## config.mk

```make
export PLATFORM = asap7
export DESIGN_NAME = id_ex_skid_reg
export DESIGN_NICKNAME = d
export VERILOG_FILES = /design/src/rtl/id_ex_skid_reg.sv
export SDC_FILE = /design/constraint.sdc
export NUM_CORES = 1
export LEC_CHECK = 0
export BUFFER_PORTS_ARGS = -buffer_cell BUFx2_ASAP7_75t_R
export CORE_MARGIN = 1.5
export CORE_UTILIZATION = 50
export CORNER = WC
export DETAILED_ROUTE_END_ITERATION = 12
export GPL_ROUTABILITY_DRIVEN = 0
export PLACE_DENSITY = 0.76
export SYNTH_ARGS = -nofsm -noshare
export SYNTH_HDL_FRONTEND = slang
export SYNTH_SLANG_ARGS = --single-unit
export TNS_END_PERCENT = 50
```

## constraint.sdc

```tcl
# times in ps, capacitances in fF
create_clock -name clk -period 370 [get_ports clk]
set_clock_uncertainty 10 [all_clocks]
set_input_delay 37 -clock clk [delete_from_list [all_inputs] [get_ports clk]]
set_output_delay 37 -clock clk [all_outputs]
set_load 0.5 [all_outputs]
```

## src/rtl/id_ex_skid_reg.sv

```systemverilog
// rtl/id_ex_skid_reg.sv - ID/EX pipeline register with valid/ready handshake, skid entry, flush and bubble counter
module id_ex_skid_reg #(
    parameter int DATA_W = 8,
    parameter int ADDR_W = 3,
    parameter int PC_W   = 8,
    parameter int CTRL_W = 5,
    parameter int CNT_W  = 16
) (
    input  logic              clk,
    input  logic              reset,
    input  logic              in_valid,
    output logic              in_ready,
    input  logic              flush,
    input  logic [CTRL_W-1:0] ctrl_in,
    input  logic [DATA_W-1:0] data1_in,
    input  logic [DATA_W-1:0] imm_in,
    input  logic [ADDR_W-1:0] src_addr_in,
    input  logic [ADDR_W-1:0] wr_addr_in,
    input  logic [PC_W-1:0]   pc_in,
    output logic              out_valid,
    input  logic              out_ready,
    output logic [CTRL_W-1:0] ctrl_out,
    output logic [DATA_W-1:0] data1_out,
    output logic [DATA_W-1:0] imm_out,
    output logic [ADDR_W-1:0] src_addr_out,
    output logic [ADDR_W-1:0] wr_addr_out,
    output logic [PC_W-1:0]   pc_out,
    output logic [CNT_W-1:0]  bubble_cnt
);

    localparam int PKT_W = CTRL_W + 2*DATA_W + 2*ADDR_W + PC_W;

    typedef enum logic [1:0] {
        S_EMPTY = 2'd0,
        S_ONE   = 2'd1,
        S_TWO   = 2'd2
    } state_t;

    state_t             r_state;
    state_t             w_state_nx;
    logic               r_in_ready;
    logic [PKT_W-1:0]   r_main;
    logic [PKT_W-1:0]   r_skid;
    logic [CNT_W-1:0]   r_bubble_cnt;

    logic               w_main_valid;
    logic               w_accept;
    logic               w_pop;
    logic               w_load_main_in;
    logic               w_load_main_skid;
    logic               w_load_skid;
    logic [PKT_W-1:0]   w_pkt_in;
    logic [CTRL_W-1:0]  w_main_ctrl;

    assign w_pkt_in     = {ctrl_in, data1_in, imm_in, src_addr_in, wr_addr_in, pc_in};
    assign w_main_valid = (r_state != S_EMPTY);
    assign w_accept     = in_valid && r_in_ready;
    assign w_pop        = w_main_valid && out_ready;

    always_comb begin
        w_state_nx       = r_state;
        w_load_main_in   = 1'b0;
        w_load_main_skid = 1'b0;
        w_load_skid      = 1'b0;
        case (r_state)
            S_EMPTY: begin
                if (w_accept) begin
                    w_state_nx     = S_ONE;
                    w_load_main_in = 1'b1;
                end
            end
            S_ONE: begin
                if (w_pop && w_accept) begin
                    w_load_main_in = 1'b1;
                end else if (w_pop) begin
                    w_state_nx = S_EMPTY;
                end else if (w_accept) begin
                    w_state_nx  = S_TWO;
                    w_load_skid = 1'b1;
                end
            end
            S_TWO: begin
                if (w_pop) begin
                    w_state_nx       = S_ONE;
                    w_load_main_skid = 1'b1;
                end
            end
            default: w_state_nx = S_EMPTY;
        endcase
        // Squash wins: held and incoming instructions are dropped, data regs keep stale values
        if (flush) begin
            w_state_nx       = S_EMPTY;
            w_load_main_in   = 1'b0;
            w_load_main_skid = 1'b0;
            w_load_skid      = 1'b0;
        end
    end

    always_ff @(posedge clk) begin
        if (!reset) begin
            r_state      <= S_EMPTY;
            r_in_ready   <= 1'b1;
            r_main       <= '0;
            r_skid       <= '0;
            r_bubble_cnt <= '0;
        end else begin
            r_state    <= w_state_nx;
            r_in_ready <= (w_state_nx != S_TWO);
            if (w_load_main_in) begin
                r_main <= w_pkt_in;
            end else if (w_load_main_skid) begin
                r_main <= r_skid;
            end
            if (w_load_skid) begin
                r_skid <= w_pkt_in;
            end
            if (!w_main_valid && (r_bubble_cnt != '1)) begin
                r_bubble_cnt <= r_bubble_cnt + CNT_W'(1);
            end
        end
    end

    assign {w_main_ctrl, data1_out, imm_out, src_addr_out, wr_addr_out, pc_out} = r_main;

    assign in_ready   = r_in_ready;
    assign out_valid  = w_main_valid;
    assign ctrl_out   = w_main_valid ? w_main_ctrl : '0;
    assign bubble_cnt = r_bubble_cnt;

endmodule

```

; ---- After elaboration in Yosys (flattened, before gate mapping)
; Cells that the tools add are included.
[classes]
n_addsub = 1
n_mux = 21
n_reduce_logical = 8
eq_ne = 4
[ops]
columns = cell, count
row1 = $mux W35, 2
row2 = $add A16 B1 Y16 const B, 1
row3 = $ne A16 B16 Y1 const B, 1
row4 = $mux W2, 6
row5 = $mux W1, 10
row6 = $pmux W2 S3, 1
row7 = $mux W5, 1
row8 = $logic_and A1 B1 Y1, 4
row9 = $reduce_bool A2 Y1, 2
row10 = $eq A2 B1 Y1 const B, 1
row11 = $eq A2 B2 Y1 const B, 1
row12 = $logic_not A2 Y1, 1
row13 = $ne A2 B2 Y1 const B, 1
row14 = $pmux W1 S2, 1
row15 = $logic_not A1 Y1, 1
[word_totals]
word_cells = 39
regBits = 89
in_bits = 40
output_inout_bits = 53

; ---- Logic depth before layout (Yosys ltp)
; Gate-level depths: netlist (run 1).
[logic_depth]
depth_word = 7
depth_mapped = 7

; ---- Least setup slack after synthesis (run 1)
; OpenSTA, ideal clock, no wires.
[synth_path]
kind = reg2reg
startpoint = register r_state[0]
endpoint = register r_skid[12]
stages_incl_launch_ff = 8
required_ps = 332.4
n_path_buf = 3
arrival_time_ps = 382.2
synth_period_minus_slack_ps = 419.8
slack_ps = -49.8
cell_sequence = DFFHQNx1 OR2x2 OR5x1 BUFx2 BUFx3 NAND2x1 OA211x2 BUFx2
[synth_via]
elab_chain_len = 6
elab_cells_between_ends = 8
cone_classes = 1 x eq/ne / 4 x mux / 3 x reduce/logical
[synth_rtl]
columns = item, line_no
row1 = "start, declared", 39  ; state_t r_state;
row2 = "start signal, assigned", 107  ; r_state <= w_state_nx;
row3 = $reduce_bool A2 Y1, 56  ; assign w_main_valid = (r_state != S_EMPTY);
row4 = $logic_and A1 B1 Y1, 58  ; assign w_pop = w_main_valid && out_ready;
row5 = $mux W1 or $logic_and A1 B1 Y1 (tied branches), "75, 73"
row6 = $mux W1, 73  ; if (w_pop && w_accept) begin
row7 = $mux W1 (*), 65  ; case (r_state)
row8 = $mux W1 (*), 91  ; if (flush) begin
row9 = "end signal, assigned", 115  ; r_skid <= w_pkt_in;
row10 = "end, declared", 43  ; logic [PKT_W-1:0] r_skid;
; Every way passes the cells marked *; elsewhere a longest branch is shown, timed or not.
; A chain may end at the register's enable or synchronous reset.

; ---- Worst setup path in the final report (run 1)
[layout_path]
startpoint = register r_bubble_cnt[5], in the netlist bubble_cnt[5]
endpoint = register r_bubble_cnt[0], in the netlist bubble_cnt[0]
[layout_via]
elab_chain_len = 2
[layout_rtl]
columns = item, line_no
row1 = "start, declared", 44  ; logic [CNT_W-1:0] r_bubble_cnt;
row2 = "start signal, assigned", 118  ; r_bubble_cnt <= r_bubble_cnt + CNT_W'(1);
row3 = $ne A16 B16 Y1, 117  ; if (!w_main_valid && (r_bubble_cnt != '1)) begin
row4 = $logic_and A1 B1 Y1, 117
; No other way between the ends.

==> results of run 1 <==
cell usage in the layout (no fill, tap or decap), drive strengths merged:
cell / netlist / routed
OR3: 7 / 7
AOI21: 3 / 3
AND5: 4 / 4
NOR2: 13 / 13
AOI211: 37 / 37
AND2: 40 / 40
AOI221: 1 / 1
OA211: 37 / 37
OA21: 38 / 38
OAI21: 2 / 2
DFFHQN: 89 / 89
INV: 56 / 57
OR2: 4 / 4
OA31: 2 / 2
OR5: 3 / 3
NAND3: 1 / 1
NAND2: 41 / 41
AO32: 1 / 1
AO21: 8 / 8
BUF: 105 / 225
AND4: 2 / 2
AND3: 42 / 42
NOR3: 1 / 1
OR4: 10 / 10
logic make-up after synthesis:
family / Yosys count / synth area share (%)
compound gates: 129 / 24.3
buf+inv: 161 / 15.4
flops: 89 / 37.7
simple gates: 168 / 22.6
through the flow:
step / instance area [sq um] / std cells
6_report: 82.7 / 754
5_1_grt: 82.7 / 754
4_1_cts: 80.9 / 735
3_5_place_dp: 74.2 / 667
3_3_place_gp: 74.2 / 667
2_1_floorplan: 69.7 / 547
flip-flops by register name, indices dropped and copies added (netlist names):
signal / cells
r_main: 35
r_skid: 35
bubble_cnt: 16
r_state: 2
in_ready: 1
layer usage:
layer	vias to the layer above	share of wire [%]	GRT usage, %
M7	-	0	0
M6	0	0	0
M5	0	4.9	3.09
M4	68	7.7	2.55
M3	266	48	15.4
M2	2640	40	18.0
M1	2020	-	-
final cells by class:
cell class	count	area, sq um
Tap cell	86	2.51
Clock inverter	1	0.0729
Timing Repair Buffer	211	17.0
Inverter	56	2.52
Fill cell	693	53.4
Multi-Input combinational cell	297	33.0
Clock buffer	14	1.63
Sequential cell	89	26.0
power by group:
part	switching, W	internal, W
clock	0.0000723	0.0000625
sequential	0.00000455	0.000232
combinational	0.0000263	0.0000342
total	0.000103	0.000329
final timing paths:
path / from / slack (ps) / endpoint
max: bubble_cnt[5] / -24 / bubble_cnt[0]
min: pc_in[7] / 6 / r_skid[7]
max reg2reg: bubble_cnt[5] / -24 / bubble_cnt[0]
min reg2reg: bubble_cnt[3] / 93 / bubble_cnt[3]
worst reg2reg max path: cells and delay by family (launching register included):
family | cells | stage delay (ps)
buffers and inverters | 1 | 49
AND/OR/NAND/NOR | 4 | 224
flip-flops | 1 | 88
timing repair:
action / in CTS / in global routing
hold buffers: 43 / 17
pin swaps: 11 / 11
endpoints found under the setup margin: 70 / 88
cloned: 1 / 0
endpoints found under the hold margin: 82 / 17
setup buffers: 9 / 2
resized for setup: 29 / 8
==> metrics.txt, run 1 <==
pin count of the biggest net entering global routing=60; worst skew pair latency=95 ps; Avg Cell Area, Syn=0.126 sq um; Synth Net Count=587; post-detailed-route wirelength per cell=1.87 microns; CTS tree=done; mapped cell area=68.8 sq um; DP Wirelength=913 microns; Mapped Cells=547; VDD IR max=0.00219 V; Yosys reg bits=89; hold-critical path depth=3; R2R depth=5; worst-path cell chain=OR4x2 -> OR4x1 -> BUFx3 -> NAND2x1 -> AND3x1; Site Rows=43; WP data arrival=457 ps; Vias=4994; M3 wire len=673 microns; fin util=60.8%; DRT antenna net count=0; Core Area=136 sq um; Ports=93; Synth-to-Final Area Change=20.1%; outcome=finished with violations; Crit-path slowest cell=DFFHQNx1; RSZ-0062 raised after global routing=true; WL final=1410 microns; ratio of final minimum period to clock period=106%; Area contributors post-synth=DFFHQNx1 38%, BUFx2 10%, AOI211x1 9.4%, OA211x2 6.3%, OA21x2 5.6%; pre-CTS setup slack=-19.4 ps; Die Y=14.7 microns; total power draw=0.000433 W; Async S/R FF share, synth=0%; clock buffer depth=2; clock sinks=89; count leader, synth=BUFx2; layout cell share with drive strength beyond 1=54.5%; Leak Pwr=1200 nW; total track usage=7.97%; crit-path max FO=5; synth unique cells=33; First-pass DRT Iterations=4; final hold slack=6.11 ps; final slew viol count=0; clk root buf=BUFx4; first-pass GRT wire length=2240 microns; Worst path depth=5; Yosys top cell by area=DFFHQNx1; setup TNS=-556 ps; max cap viols=0; CP peak stage delay=88 ps; failing checks=negative setup slack; Max Freq=2540 MHz; relative slew slack=55.1%; Nets=704; Hold Vio Cnt, Final=0; Most used DFF post-synth=DFFHQNx1; clock slew seen by the registers of the worst setup and hold paths=42 ps; CP bufs+invs=1; DIE AREA=217 sq um; required time worst endpoint=433 ps; top cells by count, synth=94 x BUFx2, 89 x DFFHQNx1, 55 x INVx1, 41 x NAND2x1, 40 x AND3x1; Synthesis Warnings=1; diodes inserted=0; DRC viols=0; M2 Wirelength=558 microns; H-tree Lvls=3; vias in the first global route=4805; total CTS buffers=9; Seq/Total Area, Yosys=37.7%; measured slew at the worst slew-check pin=144 ps; die span in x=14.7 microns; initial drt markers=108; setup ws final=-24.0 ps; type of origin of the critical path=flop; share of the synthesized area in the top cell type=37.7%; Worst Setup End Kind=flop; Hold WC Path Type=in -> reg; pwr dens=5240 mW/mm^2; WL M4=108 microns; initial core utilization=50.6%; family with the most delay on the worst path=simple AND/OR/NAND/NOR gates; Vias/cell=6.62; Final min period=394 ps; Setup CP Type=reg -> reg; overflow left after global routing=0; Final Setup Violations=61; IO buf count=92
(Power assumes the default switching activity.)
==> run 2: changes to the inputs <==
--- a/config.mk
+++ b/config.mk
@@ -9,6 +9,7 @@
 export CORE_MARGIN = 1.5
 export CORE_UTILIZATION = 50
 export CORNER = WC
+export CTS_BUF_LIST = BUFx4_ASAP7_75t_R BUFx8_ASAP7_75t_R BUFx16f_ASAP7_75t_R
 export DETAILED_ROUTE_END_ITERATION = 12
 export GPL_ROUTABILITY_DRIVEN = 0
 export PLACE_DENSITY = 0.76
==> constraint.sdc (replaced) <==
# times in ps, capacitances in fF
create_clock -name clk -period 370 [get_ports clk]
set_clock_uncertainty 10 [all_clocks]
set_input_delay 37 -clock clk [delete_from_list [all_inputs] [get_ports clk]]
set_output_delay 37 -clock clk [all_outputs]
set_load 2 [all_outputs]
==> run 2 against run 1 <==
Highest routed layer unchanged; fmax barely moved; first-iteration DRC count rose by 33%; worst setup slack improved by 0.17 ps; clock power fell by 4%; routed wire length fell by 2.1%; sequential power barely moved; sequential share of layout area fell by 0.088 points; global-route usage fell by 0.28 points; final cell count fell by 1.6%; total power fell by 0.88%; the run still ends with negative setup slack unresolved; register-to-register slack barely moved; largest cell class unchanged; worst hold slack improved by 0.66 ps.
==> metrics.txt, run 2 (same netlist as run 1, synthesis figures left out) <==
WP data arrival=457 ps (about the same); setup ws final=-23.8 ps (+0.166 ps); Worst Setup End Kind=flop; pin count of the biggest net entering global routing=43 (-28%); most common cell after layout, fill and taps aside=BUFx2; worst reg2reg startpoint=r_state[0]; layout cell share with drive strength beyond 1=53.7% (-0.83 points); Vias/cell=6.71 (+1.3%); Die Y=14.7 microns (unchanged); H-tree Lvls=3 (unchanged); clk root buf=BUFx4; Max Freq=2540 MHz (about the same); worst skew pair latency=94 ps (about the same); initial drt markers=144 (+33%); Placed Cells=665 (-0.30%); Leak Pwr=1240 nW (+3.1%); final hold slack=6.77 ps (+0.663 ps); required time worst endpoint=433 ps (about the same); CTS tree=done; type of origin of the critical path=flop; diodes inserted=0 (unchanged); Ports=93 (unchanged); Nets=693 (-1.6%); RSZ-0062 raised after global routing=true; first-pass GRT wire length=2150 microns (-4.0%); clock sinks=89 (unchanged); fin cells=742 (-1.6%); post-detailed-route wirelength per cell=1.86 microns (-0.47%); IO buf count=92 (unchanged); DP Wirelength=943 microns (+3.3%); DRC viols=0 (unchanged); relative slew slack=70.3% (+15 points); Final Setup Violations=79 (+30%); Final min period=394 ps (-0.166 ps); clock buffer depth=2 (unchanged); clock slew seen by the registers of the worst setup and hold paths=39 ps (-3 ps); total track usage=7.69% (-0.28 points); Site Rows=43 (unchanged); DRT antenna net count=0 (unchanged); Vias=4979 (-0.30%); Synth-to-Final Area Change=20.5%; Hold Vio Cnt, Final=0 (unchanged); First-pass DRT Iterations=4 (unchanged); die span in x=14.7 microns (unchanged); Worst Setup SP=r_state[0]; hold wc startpoint=wr_addr_in[0]; crit-path max FO=19 (+14); Placement Cell Area=74.0 sq um (-0.22%); Core Area=136 sq um (unchanged); outcome=finished with violations; VDD IR max=0.00227 V (+3.7%); total CTS buffers=9 (unchanged); WL final=1380 microns (-2.1%); initial core utilization=50.6% (unchanged); total power draw=0.000429 W (-0.88%); pwr dens=5180 mW/mm^2 (-1.2%); Setup CP Type=reg -> reg; overflow left after global routing=0 (unchanged); measured slew at the worst slew-check pin=95.2 ps (-48.6 ps); Hold WC Path Type=in -> reg; max cap viols=0 (unchanged); DIE AREA=217 sq um (unchanged); ratio of final minimum period to clock period=106% (about the same); vias in the first global route=4732 (-1.5%); failing checks=negative setup slack; Final Cell Area=82.9 sq um (+0.28%); commonest non-fill, non-tap cells in the layout=165 x BUFx2, 89 x DFFHQNx1, 55 x INVx1; final slew viol count=0 (unchanged)
==> run 2: per-stage QoR <==
stage	setup TNS [ps]	util [%]	setup WS [ps]
6_report	-1246	60.9	-23.8
3_3_place_gp	-399	54.4	-29.6
5_1_grt	-2250	60.9	-36.7
2_1_floorplan	-1530	-	-40.9
4_1_cts	-901	59.2	-21.9
3_5_place_dp	-689	54.4	-34.4
==> run 2: cell type report <==
| class | count | area (sq um) |
|---|---|---|
| repair buffers | 200 | 17.2 |
| fillers | 694 | 53.2 |
| well taps | 86 | 2.51 |
| clock buffers | 14 | 1.57 |
| flip-flops and latches | 89 | 26.0 |
| inverters | 56 | 2.52 |
| multi-input cells | 297 | 33.1 |
==> run 2: metal layers <==
| layer | GRT usage [%] | up-vias | routed length, microns |
|---|---|---|---|
| M2 | 16.8 | 2637 | 531 |
| M7 | 0 | - | 0 |
| M6 | 0 | 0 | 0 |
| M4 | 2.45 | 68 | 118 |
| M3 | 15.0 | 278 | 655 |
| M5 | 3.45 | 0 | 74 |
| M1 | - | 1996 | - |
==> run 2: path summary, 6_finish.rpt <==
check,endpoint,slack (ps),cells after the start
hold / removal,r_skid[8],7,3
setup reg to reg,r_skid[4],-24,5
hold reg to reg,bubble_cnt[15],94,2
setup / recovery,r_skid[4],-24,5
==> run 2: timing repair <==
action	4_1_cts	5_1_grt
endpoints found under the hold margin	80	5
hold buffers	42	5
endpoints found under the setup margin	87	91
setup buffers	8	6
gates cloned	1	1
pin swaps	7	8
resized for setup	32	26
==> run 2: report_power, final <==
part	internal [W]	total [W]	switching, W
logic	0.0000336	0.0000633	0.0000287
registers	0.000232	0.000237	0.00000445
clock network	0.0000597	0.000129	0.0000695
total	0.000325	0.000429	0.000103
==> run 2: critical path, cell delays in order, from the launching register on <==
cell and delay [ps]:
DFFHQNx1 92, OR2x2 50, OR5x1 93, BUFx10 62
NAND2x1 22, OA211x2 41
==> run 3: changes to the inputs <==
--- a/config.mk
+++ b/config.mk
@@ -7,13 +7,11 @@
 export LEC_CHECK = 0
 export BUFFER_PORTS_ARGS = -buffer_cell BUFx2_ASAP7_75t_R
 export CORE_MARGIN = 1.5
-export CORE_UTILIZATION = 50
+export CORE_UTILIZATION = 35
 export CORNER = WC
 export CTS_BUF_LIST = BUFx4_ASAP7_75t_R BUFx8_ASAP7_75t_R BUFx16f_ASAP7_75t_R
 export DETAILED_ROUTE_END_ITERATION = 12
 export GPL_ROUTABILITY_DRIVEN = 0
-export PLACE_DENSITY = 0.76
 export SYNTH_ARGS = -nofsm -noshare
 export SYNTH_HDL_FRONTEND = slang
 export SYNTH_SLANG_ARGS = --single-unit
-export TNS_END_PERCENT = 50
==> run 3 against run 2 <==
The run still ends with negative setup slack unresolved; global-route usage shrank 1.1 points; final cell count grew 8.4%; cell area grew 10%; sequential power is essentially flat; critical path depth grew 2; flip-flop and latch count is the same; core utilization shrank 14 points; clock power grew 33%; non-clock buffer count grew 44; fmax is essentially flat; clock-buffer cell count grew 1.
==> metrics.txt, run 3 (same netlist as run 1, synthesis figures left out) <==
outcome=finished with violations; failing checks=negative setup slack; Global Route M3 Usage=13.3% (-1.7 points); IO buf count=92 (unchanged); switch share=23.9% (about the same); Comb pwr share=15.1% (+0.4 points); Vias/cell=6.44 (-4.1%); M2 Wirelength=618 microns (+16%); Vias=5176 (+4.0%); type of origin of the critical path=flop; Max Freq=2540 MHz (about the same); M3 wire len=780 microns (+19%); worst-path cell chain=BUFx3 -> AND2x4 -> BUFx12f -> BUFx2 -> AND5x1 -> AO21x1 -> AND3x1; total power draw=0.000480 W (+12%); most common cell after layout, fill and taps aside=BUFx2; required time worst endpoint=437 ps (+3 ps); WL M4=98 microns (-17%); DRC viols=0 (unchanged); Leak Pwr=1440 nW (+16%); RSZ-0062 raised after global routing=true; crit-path max FO=7 (-12); Final min period=394 ps (-0.0424 ps); WP data arrival=460 ps (+3 ps); overflow left after global routing=0 (unchanged); clk root buf=BUFx4; first-pass GRT wire length=2450 microns (+14%); share of power burned in registers=49.3% (-5.8 points); Setup CP Type=reg -> reg; post-detailed-route wirelength per cell=1.95 microns (+4.9%); clock sinks=89 (unchanged); Top Usage Layer GRT=M2; CP peak stage delay=91 ps (-2 ps); commonest non-fill, non-tap cells in the layout=193 x BUFx2, 89 x DFFHQNx1, 53 x INVx1; die span in x=17.0 microns (+16%); pin count of the biggest net entering global routing=45 (+4.7%); DRT antenna net count=0 (unchanged); routing usage on M4=1.75% (-0.71 points); Site Rows=51 (+19%); DIE AREA=290 sq um (+34%); diodes inserted=0 (unchanged); pwr dens=5270 mW/mm^2 (+1.7%); measured slew at the worst slew-check pin=157 ps (+62.2 ps); WL final=1570 microns (+14%); total track usage=6.60% (-1.1 points); CTS tree=done; initial drt markers=77 (-47%); relative slew slack=50.8% (-19 points); Nets=737 (+6.3%); total CTS buffers=9 (unchanged); M2 Use GR=14.7% (-2.1 points); Hold Vio Cnt, Final=0 (unchanged); worst skew pair latency=96 ps (+2 ps); clock slew seen by the registers of the worst setup and hold paths=38 ps (about the same); DP Wirelength=973 microns (+3.2%); final slew viol count=0 (unchanged); NetSw=0.000115 W (+12%); VDD IR max=0.00225 V (-0.79%); Final Setup Violations=83 (+5.1%); vias in the first global route=5014 (+6.0%); layout cell share with drive strength beyond 1=62.3% (+8.6 points); setup TNS=-1043 ps (+203 ps); Core Area=193 sq um (+42%); Fill cells=939 (+35%); clock buffer depth=2 (unchanged); Crit-path slowest cell=DFFHQNx1; Hold WC Path Type=in -> reg; Worst Setup End Kind=flop; max cap viols=0 (unchanged); Ports=93 (unchanged); Cell Int Power=0.000364 W (+12%); H-tree Lvls=3 (unchanged); Die Y=17.0 microns (+16%); ratio of final minimum period to clock period=106% (about the same); First-pass DRT Iterations=4 (unchanged); setup ws final=-23.7 ps (+0.0424 ps); clock network power share=35.6% (+5.5 points); Synth-to-Final Area Change=32.5%; initial core utilization=35.7% (-15 points); pre-CTS setup slack=-15.7 ps (+18.7 ps)
run 3: final timing paths:
check | slack (ps) | endpoint | depth (start not counted) | from
setup reg to reg | -24 | bubble_cnt[5] | 7 | r_state[1]
hold / removal | 6 | r_state[1] | 4 | flush
setup / recovery | -24 | bubble_cnt[5] | 7 | r_state[1]
hold reg to reg | 92 | bubble_cnt[3] | 2 | bubble_cnt[3]
run 3: what timing repair did:
action / in CTS / in global routing
cloned: 9 / 0
gates resized for setup: 117 / 20
setup buffers: 14 / 6
hold buffers: 46 / 25
setup endpoints to repair: 90 / 92
hold endpoints to repair: 79 / 25
pin swaps: 18 / 11
run 3: power groups by stage:
| stage | logic (W) | clock network [W] | registers [W] |
|---|---|---|---|
| after floorplan | 0.0000418 | 0 | 0.000245 |
| after global placement | 0.0000530 | 0 | 0.000245 |
| after detailed placement | 0.0000533 | 0 | 0.000246 |
| after CTS | 0.0000682 | 0.000173 | 0.000237 |
| after global routing | 0.0000763 | 0.000180 | 0.000237 |
| final | 0.0000725 | 0.000171 | 0.000237 |
run 3: metrics by stage:
stage / hold slack (ps) / utilization, % / cells / instance area [sq um]
3_5_place_dp: 79.9 / 39.0 / 688 / 75.1
2_1_floorplan: 41.9 / - / 547 / 70.1
5_1_grt: 0.0340 / 47.3 / 804 / 91.2
3_3_place_gp: 79.8 / 39.0 / 688 / 75.1
4_1_cts: 0.0574 / 45.7 / 773 / 88.0
6_report: 5.71 / 47.3 / 804 / 91.2
run 3: critical path, delay by kind of cell (launching register included):
family,cells,cell delay [ps]
simple gates,3,137
flops,1,91
compound gates,1,32
buf+inv,3,103
run 3: final cells by class:
cell class                      instances  area [sq um]  share of cell area [%]
Clock buffer                           15          2.26                    2.48
Clock inverter                          1        0.0729                  0.0800
Sequential cell                        89          26.0                    28.5
Inverter                               56          2.57                    2.81
Timing Repair Buffer                  244          22.1                    24.3
Tap cell                              102          2.97                    3.26
Multi-Input combinational cell        297          35.2                    38.6
run 3: metal layers:
metal / share of wire (%) / up-vias
M1: - / 2086
M5: 4.4 / 0
M2: 39 / 2782
M3: 50 / 235
M7: 0 / -
M6: 0 / 0
M4: 6.3 / 73
